`config.mk`:
```
export PLATFORM = ihp-sg13g2
export DESIGN_NAME = bit_serial_subtractor_flat
export DESIGN_NICKNAME = d
export VERILOG_FILES = /design/src/rtl/bit_serial_subtractor_if.sv /design/src/rtl/bit_serial_subtractor.sv /design/src/flat_wrapper.sv
export SDC_FILE = /design/constraint.sdc
export NUM_CORES = 1
export LEC_CHECK = 0
export BUFFER_PORTS_ARGS = -buffer_cell sg13g2_buf_2
export CAP_MARGIN = 10
export CORE_MARGIN = 22
export CORE_UTILIZATION = 35
export DETAILED_ROUTE_END_ITERATION = 8
export PLACE_DENSITY = 0.65
export SYNTH_ARGS = -nofsm -noshare
export SYNTH_HDL_FRONTEND = slang
export SYNTH_SLANG_ARGS = --single-unit
```
`constraint.sdc`:
```
create_clock -name clk -period 0.96 [get_ports clk]
set_clock_uncertainty 0.05 [all_clocks]
set_input_delay 0.096 -clock clk [delete_from_list [all_inputs] [get_ports clk]]
set_output_delay 0.096 -clock clk [all_outputs]
set_load 0.01 [all_outputs]
```
`src/rtl/bit_serial_subtractor_if.sv`:
```
// bit_serial_subtractor_if: start/operand request and result/flag bundle
interface bit_serial_subtractor_if #(parameter int WIDTH = 8);
  logic             start;
  logic [WIDTH-1:0] a;
  logic [WIDTH-1:0] b;
  logic             busy;
  logic             done;
  logic [WIDTH-1:0] diff;
  logic             borrow;
  logic             overflow;
  logic             zero;
  modport master (output start, a, b, input busy, done, diff, borrow, overflow, zero);
  modport slave  (input start, a, b, output busy, done, diff, borrow, overflow, zero);
endinterface

```
`src/rtl/bit_serial_subtractor.sv`:
```
// bit_serial_subtractor: LSB-first A-B using one full adder on ~B with carry seeded to 1
module bit_serial_subtractor #(
  parameter int WIDTH = 8
) (
  input logic clk,
  input logic rst_n,
  bit_serial_subtractor_if.slave bus
);
  localparam int CW = $clog2(WIDTH);
  typedef enum logic [1:0] {IDLE, SHIFT, DONE} state_t;
  state_t state, state_nx;
  logic [WIDTH-1:0] a_sh, b_sh, diff_q, diff_nx;
  logic [CW-1:0] cnt;
  logic carry, s, carry_nx, sign_a, sign_b, borrow_q, overflow_q, zero_q, last;
  assign s        = a_sh[0] ^ ~b_sh[0] ^ carry;
  assign carry_nx = (a_sh[0] & ~b_sh[0]) | (a_sh[0] & carry) | (~b_sh[0] & carry);
  assign diff_nx  = {s, diff_q[WIDTH-1:1]};
  assign last     = cnt == CW'(WIDTH - 1);
  always_ff @(posedge clk or negedge rst_n)
    if (!rst_n) state <= IDLE;
    else        state <= state_nx;
  always_comb begin
    state_nx = state;
    case (state)
      IDLE:    state_nx = bus.start ? SHIFT : IDLE;
      SHIFT:   state_nx = last ? DONE : SHIFT;
      default: state_nx = IDLE;
    endcase
  end
  always_ff @(posedge clk or negedge rst_n)
    if (!rst_n) begin
      a_sh       <= '0;
      b_sh       <= '0;
      diff_q     <= '0;
      cnt        <= '0;
      carry      <= 1'b0;
      sign_a     <= 1'b0;
      sign_b     <= 1'b0;
      borrow_q   <= 1'b0;
      overflow_q <= 1'b0;
      zero_q     <= 1'b0;
    end else if (state == IDLE && bus.start) begin
      a_sh   <= bus.a;
      b_sh   <= bus.b;
      diff_q <= '0;
      cnt    <= '0;
      carry  <= 1'b1;
      sign_a <= bus.a[WIDTH-1];
      sign_b <= bus.b[WIDTH-1];
    end else if (state == SHIFT) begin
      a_sh   <= a_sh >> 1;
      b_sh   <= b_sh >> 1;
      diff_q <= diff_nx;
      carry  <= carry_nx;
      cnt    <= cnt + 1'b1;
      // flags come from the final bit's combinational values so they land with done
      if (last) begin
        borrow_q   <= ~carry_nx;
        overflow_q <= (sign_a != sign_b) && (s != sign_a);
        zero_q     <= diff_nx == '0;
      end
    end
  assign bus.busy     = state == SHIFT;
  assign bus.done     = state == DONE;
  assign bus.diff     = diff_q;
  assign bus.borrow   = borrow_q;
  assign bus.overflow = overflow_q;
  assign bus.zero     = zero_q;
endmodule

```
`src/flat_wrapper.sv`:
```
// flat-port wrapper written by rule: the top's interface ports become plain ports
module bit_serial_subtractor_flat 
#(
  parameter int WIDTH = 8
)
  (clk, rst_n, bus_start, bus_a, bus_b, bus_busy, bus_done, bus_diff, bus_borrow, bus_overflow, bus_zero);
  bit_serial_subtractor_if #(.WIDTH(WIDTH)) bus_i ();
  input logic clk;
  input logic rst_n;
  input wire logic [$bits(bus_i.start)-1:0] bus_start;
  input wire logic [$bits(bus_i.a)-1:0] bus_a;
  input wire logic [$bits(bus_i.b)-1:0] bus_b;
  output wire logic [$bits(bus_i.busy)-1:0] bus_busy;
  output wire logic [$bits(bus_i.done)-1:0] bus_done;
  output wire logic [$bits(bus_i.diff)-1:0] bus_diff;
  output wire logic [$bits(bus_i.borrow)-1:0] bus_borrow;
  output wire logic [$bits(bus_i.overflow)-1:0] bus_overflow;
  output wire logic [$bits(bus_i.zero)-1:0] bus_zero;
  assign bus_i.start = bus_start;
  assign bus_i.a = bus_a;
  assign bus_i.b = bus_b;
  assign bus_busy = bus_i.busy;
  assign bus_done = bus_i.done;
  assign bus_diff = bus_i.diff;
  assign bus_borrow = bus_i.borrow;
  assign bus_overflow = bus_i.overflow;
  assign bus_zero = bus_i.zero;
  bit_serial_subtractor #(.WIDTH(WIDTH)) u_core (.clk(clk), .rst_n(rst_n), .bus(bus_i));
endmodule
```
; Yosys cells after proc, flatten, opt, wreduce, memory -nomap -nowiden
; Cells that the tools add are included.
; W data, S select, Z words.
[classes]
addsub = 1
n_eq_ne = 5
n_mux = 13
n_bitwise = 10
n_reduce_logical = 6
[op_table]
columns = cell, count
row1 = $mux W8, 6
row2 = $logic_not A8 Y1, 1
row3 = $mux W3, 2
row4 = $pmux W2 S2, 1
row5 = $add A3 B1 Y3 const B, 1
row6 = $and A1 B1 Y1, 3
row7 = $eq A3 B3 Y1 const B, 1
row8 = $mux W1, 3
row9 = $not A1 Y1, 3
row10 = $reduce_and A3 Y1, 1
row11 = $eq A2 B1 Y1 const B, 1
row12 = $eq A2 B2 Y1 const B, 1
row13 = $logic_and A1 B1 Y1, 2
row14 = $logic_not A2 Y1, 1
row15 = $mux W2, 1
row16 = $ne A1 B1 Y1, 2
row17 = $or A1 B1 Y1, 2
row18 = $reduce_bool A2 Y1, 1
row19 = $xor A1 B1 Y1, 2
[word_totals]
register_bits = 35
in_bits = 19
output_inout_bits = 13
wordCells = 46

; Logic depth before layout (Yosys ltp)
; Gate-level depths: netlist of run 1.
[depth]
ltp_word = 6
ltp_mapped = 7
mapped_depth_nobuf = 4

; Worst setup path after synthesis of run 1
; OpenSTA, ideal clock, no wires.
[synth_timing]
kind = flip-flop to flip-flop
from = register u_core.carry
to = register u_core.overflow_q, in the netlist u_core.bus.overflow
setup_time_ns = 0.127
t_arrival_ns = 0.698
required_ns = 0.783
setup_slack_ns = 0.085
stages_incl_launch_ff = 5
path_buffers = 0
synth_period_minus_slack_ns = 0.875
cell_sequence = dfrbpq_1 > xnor2_1 > xnor2_1 > mux2_1 > o21ai_1
[synth_between]
elab_chain_len = 3
[synth_lines]
columns = item, line_no
row1 = start: declaration, bit_serial_subtractor.sv:14  ; logic carry, s, carry_nx, sign_a, sign_b, borrow_q, overflow_q, zero_q, last;
row2 = start signal: assignment, bit_serial_subtractor.sv:54  ; carry <= carry_nx;
row3 = $xor A1 B1 Y1, bit_serial_subtractor.sv:15  ; assign s = a_sh[0] ^ ~b_sh[0] ^ carry;
row4 = $ne A1 B1 Y1, bit_serial_subtractor.sv:59  ; overflow_q <= (sign_a != sign_b) && (s != sign_a);
row5 = $logic_and A1 B1 Y1, bit_serial_subtractor.sv:59
row6 = end signal: assignment, bit_serial_subtractor.sv:59
row7 = end: declaration, bit_serial_subtractor.sv:14
; Every way passes these cells.
; A chain may end at the register's enable or synchronous reset.

; Worst setup path after layout of run 1
[layout_timing]
from = register u_core.state[0]
to = register u_core.diff_q[3], in the netlist u_core.bus.diff[3]
[layout_between]
elab_chain_len = 3
elab_cells_between_ends = 5
cone_classes = eq/ne (1) / mux (1) / reduce/logical (3)
[layout_lines]
columns = item, line_no
row1 = start: declaration, bit_serial_subtractor.sv:11  ; state_t state, state_nx;
row2 = start signal: assignment, bit_serial_subtractor.sv:21  ; else state <= state_nx;
row3 = $logic_not A2 Y1, bit_serial_subtractor.sv:42  ; end else if (state == IDLE && bus.start) begin
row4 = $logic_and A1 B1 Y1, bit_serial_subtractor.sv:42
row5 = $mux W8 or $reduce_bool A2 Y1 (tied branches), -
row6 = end signal: assignment, bit_serial_subtractor.sv:53  ; diff_q <= diff_nx;
row7 = end: declaration, bit_serial_subtractor.sv:12  ; logic [WIDTH-1:0] a_sh, b_sh, diff_q, diff_nx;
; Parallel ways exist; a longest one is shown, timed or not.

==> results of run 1 <==
final cells by class:
cell class | count | share of cell area
Clock buffer | 9 | 0.0367
Clock inverter | 5 | 0.00765
Inverter | 15 | 0.0235
Sequential cell | 35 | 0.483
Timing Repair Buffer | 69 | 0.189
Multi-Input combinational cell | 92 | 0.261
sequential cells by signal, indices dropped and copies added, names as in the netlist:
name	count
u_core.a_sh	8
u_core.carry	1
u_core.bus.diff	8
u_core.sign_b	1
u_core.bus.borrow	1
u_core.sign_a	1
u_core.state	2
u_core.cnt	3
u_core.bus.overflow	1
u_core.bus.zero	1
u_core.b_sh	8
repair_timing:
action / CTS / global route
hold endpoints to repair: 1 / 0
hold buffers: 1 / 0
cloned: 0 / 0
resized for setup: 7 / 15
setup endpoints to repair: 6 / 24
setup buffers: 2 / 10
pin swaps: 0 / 6
layer usage:
metal	track usage	vias to the layer above	wire, um
Metal1	-	703	-
Metal2	0.0970	559	2780
Metal3	0.0742	8	2490
Metal4	0	0	80
Metal5	0	-	0
stage by stage:
stage | hold WS, ns | setup slack (ns) | util
after detailed placement | 0.227 | 0.00278 | 0.411
after floorplan | 0.143 | 0.0855 | -
final | 0.0183 | 0.0327 | 0.456
after global placement | 0.225 | 0.0148 | 0.411
after CTS | 0.00361 | 0.00559 | 0.439
after global routing | 0.00406 | -0.0231 | 0.456
worst paths after layout:
| path | start | to | slack [ns] |
|---|---|---|---|
| max in group asynchronous | rst_n | u_core.a_sh[3] | 0.58 |
| min in group asynchronous | rst_n | u_core.bus.borrow | 0.17 |
| worst min register to register | u_core.a_sh[3] | u_core.a_sh[3] | 0.23 |
| worst min-delay path | bus_a[7] | u_core.a_sh[7] | 0.02 |
| worst max register to register | u_core.state[0] | u_core.bus.diff[3] | 0.03 |
| worst max-delay path | u_core.state[0] | u_core.bus.diff[3] | 0.03 |
worst max-delay path: cells and delay by family, from the launching register on:
family	cells	cell delay (ns)
AO/OA/AOI/OAI	2	0.19
flip-flops	1	0.21
buffers and inverters	4	0.36
power breakdown:
group	internal (mW)	switching [mW]
Clock	0.358	0.342
Sequential	2.78	0.286
Combinational	0.849	0.714
cells in the final DEF, fill, tap and decap left out, drive strengths merged, types with 2 or more instances in the layout:
master / netlist / layout
mux2: 5 / 5
xnor2: 2 / 2
nor2b: 3 / 3
buf: 10 / 77
nand2: 21 / 21
dfrbpq: 35 / 35
inv: 15 / 20
nor2: 4 / 4
o21ai: 22 / 22
nand4: 2 / 2
a22oi: 26 / 26
nand2b: 2 / 2
kinds of logic after synthesis:
group	count (synthesis)
AOI/OAI and AO/OA	49
xor gates and xnor gates	2
buffers and inverters	25
DFF	35
muxes	5
and+or+nand+nor	36
==> run metrics, run 1 <==
outcome=finished clean; DP Area=3210 sq um; top post-synthesis cells by count=dfrbpq_1 (35), a22oi_1 (26), o21ai_1 (22), nand2_1 (21), inv_1 (15); Total Power=5.33 mW; register bit total from synthesis=35; Mapped Area=2850 sq um; I/O Pins=32; Max Cap Viol=0; max-fanout violation count=0; antenna fix cells=0; grt ovf=0; Total Wirelength=5360 um; initial DRC count=56; critical path's slowest cell=dfrbpq_2; worst slew pin tran=0.187 ns; maximum clock frequency=1080 MHz; setup_tns=0 ns; Initial Utilization=0.365; mean post-synth cell area=18.7 sq um; period utilization=0.966; Synth cell types=21; Register-to-Register Path Depth=6; CTS HTree Levels=3; first-pass GRT wire length=8250 um; total iterations of the first detailed-routing run=4; largest family of logic cells by synthesized area=compound AO/OA/AOI/OAI gates; complex-gate fraction of the synthesized area=0.174; clk sinks=35; top cell type's share of synthesized area=0.603; CP Capture Type=register; fin crit period=0.927 ns; worst-path maximum fanout=8; row count=23; slowest cell delay on critical path=0.21 ns; sequential area share after synthesis=0.603; Synth Net Count=171; DP Wirelength=3950 um; clk root buf=buf_4; most instantiated library cell after synthesis=dfrbpq_1; largest net degree at the start of global routing=9; PwrDens=1500 nW/um^2; port bufs=31; Worst Hold Class=input pin to register; RSZ-0062 raised after global routing=true; initial antenna violation count=0; area of the die=18000 sq um; clock buffer depth=2; vias in the first global route=1326; largest cells by area after synthesis=dfrbpq_1 (60%), a22oi_1 (9.9%), o21ai_1 (7.0%); simple-gate share of the synthesized area=0.103; clk slew on worst S/H paths=0.04 ns; endpoints failing setup=0; cells along the critical path=buf_2 -> o21ai_1 -> buf_2 -> buf_8 -> a22oi_1 -> inv_1; Tap Cells=0; Num CTS Buffers=9; Worst EP arrival=0.99 ns; Skew-Pair Late Insertion Delay=0.22 ns; hold depth=3; routed via count=1270; most frequent cell on the critical path=buf_2; wire per inst=23.8 um; Setup CP Type=register to register; Area growth syn-to-layout=25.0%; core footprint=7800 sq um; final net count=241; Remaining DRCs=0; post-route cell area=3560 sq um; Total GRT Usage=0.0422; warnings from Yosys=1; Crit path required time=1.02 ns; critical path launch point type=register; Fin. Hold Viols=0; post-route ant nets=0; die span in y=134 um; Max VDD drop=0.0154 V; register area=1720 sq um; ratio of cells with drive above 1 in the final layout=0.289; footprint of the multi-input gates=927 sq um; portion of netlist area occupied by mux cells=0.0319; Post-synth top flop=dfrbpq_1; xor and xnor fraction of the mapped netlist area=0.0102; # fillers=465; die width=134 um; DP Cell Count=198; Final Max Slew Viols=0; Leakage=285 nW; Via density=5.64; Rel. slew slack=0.926; Syn Inst Count=152; area leader, netlist=dfrbpq_1; final std cells w/o fill=225; RePlAce Congestion=0.504; CTS tree=built
(Power assumes the default switching activity.)
==> run 2: changes to the inputs <==
- PLACE_DENSITY: 0.65 -> 0.63
==> run metrics, run 2 (synthesis gave the netlist of run 1 again) <==
Via density=5.71; critical path launch point type=register; Setup CP Type=register to primary output; register area=1720 sq um; worst slew pin tran=0.186 ns; most common cell after layout, fill and taps aside=buf_2; Num CTS Buffers=9; clock buffer depth=2; Sw Share=0.250; Metal4 usage=0; I/O Pins=32; dpl ws=0.0196 ns; port bufs=31; Tap Cells=0; die width=134 um; RePlAce Congestion=0.506; Register-to-Register Path Depth=5; hold depth=3; Hold Startpoint=bus_a[0]; Net Switching=1.30 mW; grt peak-use layer=Metal2; Total GRT Usage=0.0419; final std cells w/o fill=216; Final Max Slew Viols=0; wire per inst=24.2 um; Initial Utilization=0.365; DP Cell Count=197; Seq pwr share=0.583; GRT Metal2 Usage=0.0968; clock power share=0.136; largest net degree at the start of global routing=9; Rel. slew slack=0.926; setup_tns=0 ns; Worst EP arrival=0.76 ns; antenna fix cells=0; GR Layer Usage Metal3=0.0736; routed via count=1234; post-route ant nets=0; die span in y=134 um; Total Wirelength=5220 um; Comb pwr share=0.281; maximum clock frequency=1100 MHz; Skew-Pair Late Insertion Delay=0.22 ns; PwrDens=1500 nW/um^2; final net count=232; worst-path maximum fanout=6; Critical R2R Launch=u_core.a_sh[0]; Area growth syn-to-layout=21.7%; area of the die=18000 sq um; cells along the critical path=nor2b_2 -> buf_8 -> buf_8; endpoints failing setup=0; fin crit period=0.910 ns; Remaining DRCs=0; first-pass GRT wire length=8070 um; # fillers=484; initial DRC count=71; CTS tree=built; Fin. Hold Viols=0; setup slack, reg-to-reg=0.06 ns; Max VDD drop=0.00921 V; CTS HTree Levels=3; post-route worst setup slack=0.0502 ns; RSZ-0062 raised after global routing=false; vias in the first global route=1294; reg2reg end=u_core.bus.zero; clk sinks=35; clk root buf=buf_4; clk slew on worst S/H paths=0.04 ns; most frequent cells in the layout=buf_2 (38), dfrbpq_1 (31), a22oi_1 (26); row count=23; CP Capture Type=primary output; Leakage=288 nW; Pint=3.91 mW; footprint of the multi-input gates=909 sq um; critical path's slowest cell=dfrbpq_2; max-fanout violation count=0; ratio of cells with drive above 1 in the final layout=0.269; DP Wirelength=3890 um; most frequent cell on the critical path=buf_8; total iterations of the first detailed-routing run=4; core footprint=7800 sq um; grt ovf=0; initial antenna violation count=0; period utilization=0.948; WHS Endpoint=u_core.a_sh[0]; Crit path required time=0.81 ns; Worst Hold Class=input pin to register; outcome=finished clean; Max Cap Viol=0; slowest cell delay on critical path=0.21 ns
run 2: how the worst max path moves through the flow:
stage	start	slack (ns)	endpoint	depth (start not counted)
floorplan	u_core.carry	0.09	u_core.bus.overflow	4
global placement	u_core.state[1]	0.04	u_core.a_sh[3]	6
detailed placement	u_core.state[0]	0.02	u_core.bus.borrow	4
CTS	u_core.state[0]	0.02	bus_busy	3
global route	u_core.state[0]	0.007	bus_busy	3
finish	u_core.state[0]	0.05	bus_busy	3
run 2: final cells by class:
type                            count  area share
Timing Repair Buffer               60       0.172
Clock inverter                      5     0.00785
Multi-Input combinational cell     92       0.262
Inverter                           15      0.0236
Clock buffer                        9      0.0377
Sequential cell                    35       0.497
run 2: routing by layer:
layer	share of wire	wire length, um	vias to the layer above
Metal1	-	-	683
Metal2	0.51	2660	543
Metal3	0.49	2540	8
Metal4	0.0048	25	0
Metal5	0	0	-
run 2: what timing repair did:
action                                 in CTS  in global routing
hold buffers                                2                  0
setup buffers                               0                  3
setup endpoints to repair                   2                 23
pin swaps                                   0                  3
resized for setup                           4                  8
endpoints found under the hold margin       2                  0
run 2: power by group through the flow:
stage / clock network, mW / logic (mW) / registers, mW
3_5_place_dp: 0 / 1.35 / 3.06
4_1_cts: 0.733 / 1.40 / 3.04
3_3_place_gp: 0 / 1.34 / 3.05
5_1_grt: 0.779 / 1.62 / 3.09
6_report: 0.708 / 1.46 / 3.04
2_1_floorplan: 0 / 0.906 / 3.04
run 2: stage by stage:
step | cell area, sq um | utilization | total power [mW] | hold WS (ns)
6_report | 3470 | 0.444 | 5.21 | 0.0294
5_1_grt | 3470 | 0.444 | 5.49 | 0.0169
4_1_cts | 3410 | 0.437 | 5.17 | 0.0144
3_5_place_dp | 3200 | 0.410 | 4.41 | 0.227
3_3_place_gp | 3200 | 0.410 | 4.38 | 0.223
2_1_floorplan | 2850 | - | 3.95 | 0.143
run 2: worst max-delay path: cells and delay by family, from the launching register on:
kind                   cells  cell delay (ns)
buffers and inverters      2             0.17
flip-flops                 1             0.21
AND/OR/NAND/NOR            1             0.15
==> run 3: changes to the inputs <==
- RECOVER_POWER: unset -> 100
==> run metrics, run 3 (synthesis gave the netlist of run 1 again) <==
clk sinks=35; PwrDens=1500 nW/um^2; clock buffer depth=2; Worst Hold Class=input pin to register; Metal3 WL=2520 um; GR Layer Usage Metal3=0.0736; Skew-Pair Late Insertion Delay=0.22 ns; Worst EP arrival=0.76 ns; antenna fix cells=0; DP Cell Count=197; Register-to-Register Path Depth=5; initial DRC count=83; Area growth syn-to-layout=20.7%; fin crit period=0.909 ns; Max VDD drop=0.00919 V; hold depth=3; Metal2 WL=2660 um; Remaining DRCs=0; Tap Cells=0; slowest cell delay on critical path=0.21 ns; Fin Hold WS=0.0280 ns; DP Wirelength=3890 um; initial antenna violation count=0; Max Cap Viol=0; CTS tree=built; reg2reg end=u_core.bus.zero; CP top delay family=flip-flops; Final Max Slew Viols=0; outcome=finished clean; final std cells w/o fill=216; endpoints failing setup=0; Total GRT Usage=0.0419; Metal4 usage=0; vias in the first global route=1294; Num CTS Buffers=9; clk root buf=buf_4; Crit path required time=0.81 ns; Critical R2R Launch=u_core.a_sh[0]; Hold Startpoint=bus_a[0]; cells along the critical path=nor2b_2 -> buf_8 -> buf_8; worst slew pin tran=0.234 ns; post-route ant nets=0; I/O Pins=32; total iterations of the first detailed-routing run=4; RePlAce Congestion=0.506; port bufs=31; CP Buf/Inv Count=2; final core occ=0.440; CTS HTree Levels=3; row count=23; Initial Utilization=0.365; period utilization=0.947; clk slew on worst S/H paths=0.04 ns; most common cell after layout, fill and taps aside=buf_1; critical path launch point type=register; die width=134 um; most frequent cell on the critical path=buf_8; Leakage=290 nW; RSZ-0062 raised after global routing=false; setup slack, reg-to-reg=0.06 ns; setup_tns=0 ns; WHS Endpoint=u_core.a_sh[0]; Metal4 WL=20 um; ratio of cells with drive above 1 in the final layout=0.190; max-fanout violation count=0; Via density=5.71; worst-path maximum fanout=6; Fin. Hold Viols=0; critical path's slowest cell=dfrbpq_2; core footprint=7800 sq um; routed via count=1234; die span in y=134 um; grt peak-use layer=Metal2; first-pass GRT wire length=8070 um; GRT Metal2 Usage=0.0968; Total Wirelength=5190 um; wire per inst=24.0 um; maximum clock frequency=1100 MHz; CP Capture Type=primary output; final net count=232; grt ovf=0; Setup CP Type=register to primary output; area of the die=18000 sq um; Rel. slew slack=0.907; largest net degree at the start of global routing=9; most frequent cells in the layout=buf_1 (32), dfrbpq_1 (31), a22oi_1 (26)
==> run 3: cell types whose count changed in the layout (fill, tap and decap cells not counted) <==
cell and change:
buf_1 +17, buf_2 -17
==> run 3: how the worst max path moves through the flow <==
stage | start | to | slack (ns) | cells past startpoint
after floorplan | u_core.carry | u_core.bus.overflow | 0.09 | 4
after global placement | u_core.state[1] | u_core.a_sh[3] | 0.04 | 6
after detailed placement | u_core.state[0] | u_core.bus.borrow | 0.02 | 4
after CTS | u_core.state[0] | bus_busy | 0.02 | 3
after global routing | u_core.state[0] | bus_busy | 0.007 | 3
final | u_core.state[0] | bus_busy | 0.05 | 3
==> run 3: per-layer routing <==
| layer | share of wire | vias to the layer above |
|---|---|---|
| Metal5 | 0 | - |
| Metal3 | 0.48 | 6 |
| Metal1 | - | 683 |
| Metal2 | 0.51 | 545 |
| Metal4 | 0.0039 | 0 |
==> run 3: power by group <==
group	switching [mW]	total, mW	internal [mW]
Sequential	0.253	3.03	2.78
Clock	0.350	0.709	0.359
Combinational	0.689	1.42	0.730
Total	1.29	5.16	3.87
==> run 3: area by class of cell <==
class | count | area [sq um]
sequential | 35 | 1720
fill | 484 | 4370
timing repair buffer | 60 | 564
clock inverter | 5 | 27.2
inverter | 15 | 81.6
clock buffer | 9 | 131
multi-input combinational | 92 | 909
==> run 3: metrics by stage <==
stage | power, mW | worst slack, ns | cell area, sq um
2_1_floorplan | 3.95 | 0.0855 | 2850
3_3_place_gp | 4.38 | 0.0385 | 3200
3_5_place_dp | 4.41 | 0.0196 | 3200
4_1_cts | 5.17 | 0.0166 | 3410
5_1_grt | 5.44 | 0.00662 | 3430
6_report | 5.16 | 0.0511 | 3430
==> run 3: what timing repair did <==
| item | 4_1_cts | 5_1_grt |
|---|---|---|
| resized for setup | 4 | 8 |
| endpoints found under the setup margin | 2 | 23 |
| pin swaps | 0 | 3 |
| hold endpoints to repair | 2 | 0 |
| setup buffers | 0 | 3 |
| hold buffers | 2 | 0 |
==> run 3: worst min-delay path, stage by stage <==
cell and delay, ns:
buf_2 0.06, a22oi_1 0.06, o21ai_1 0.05
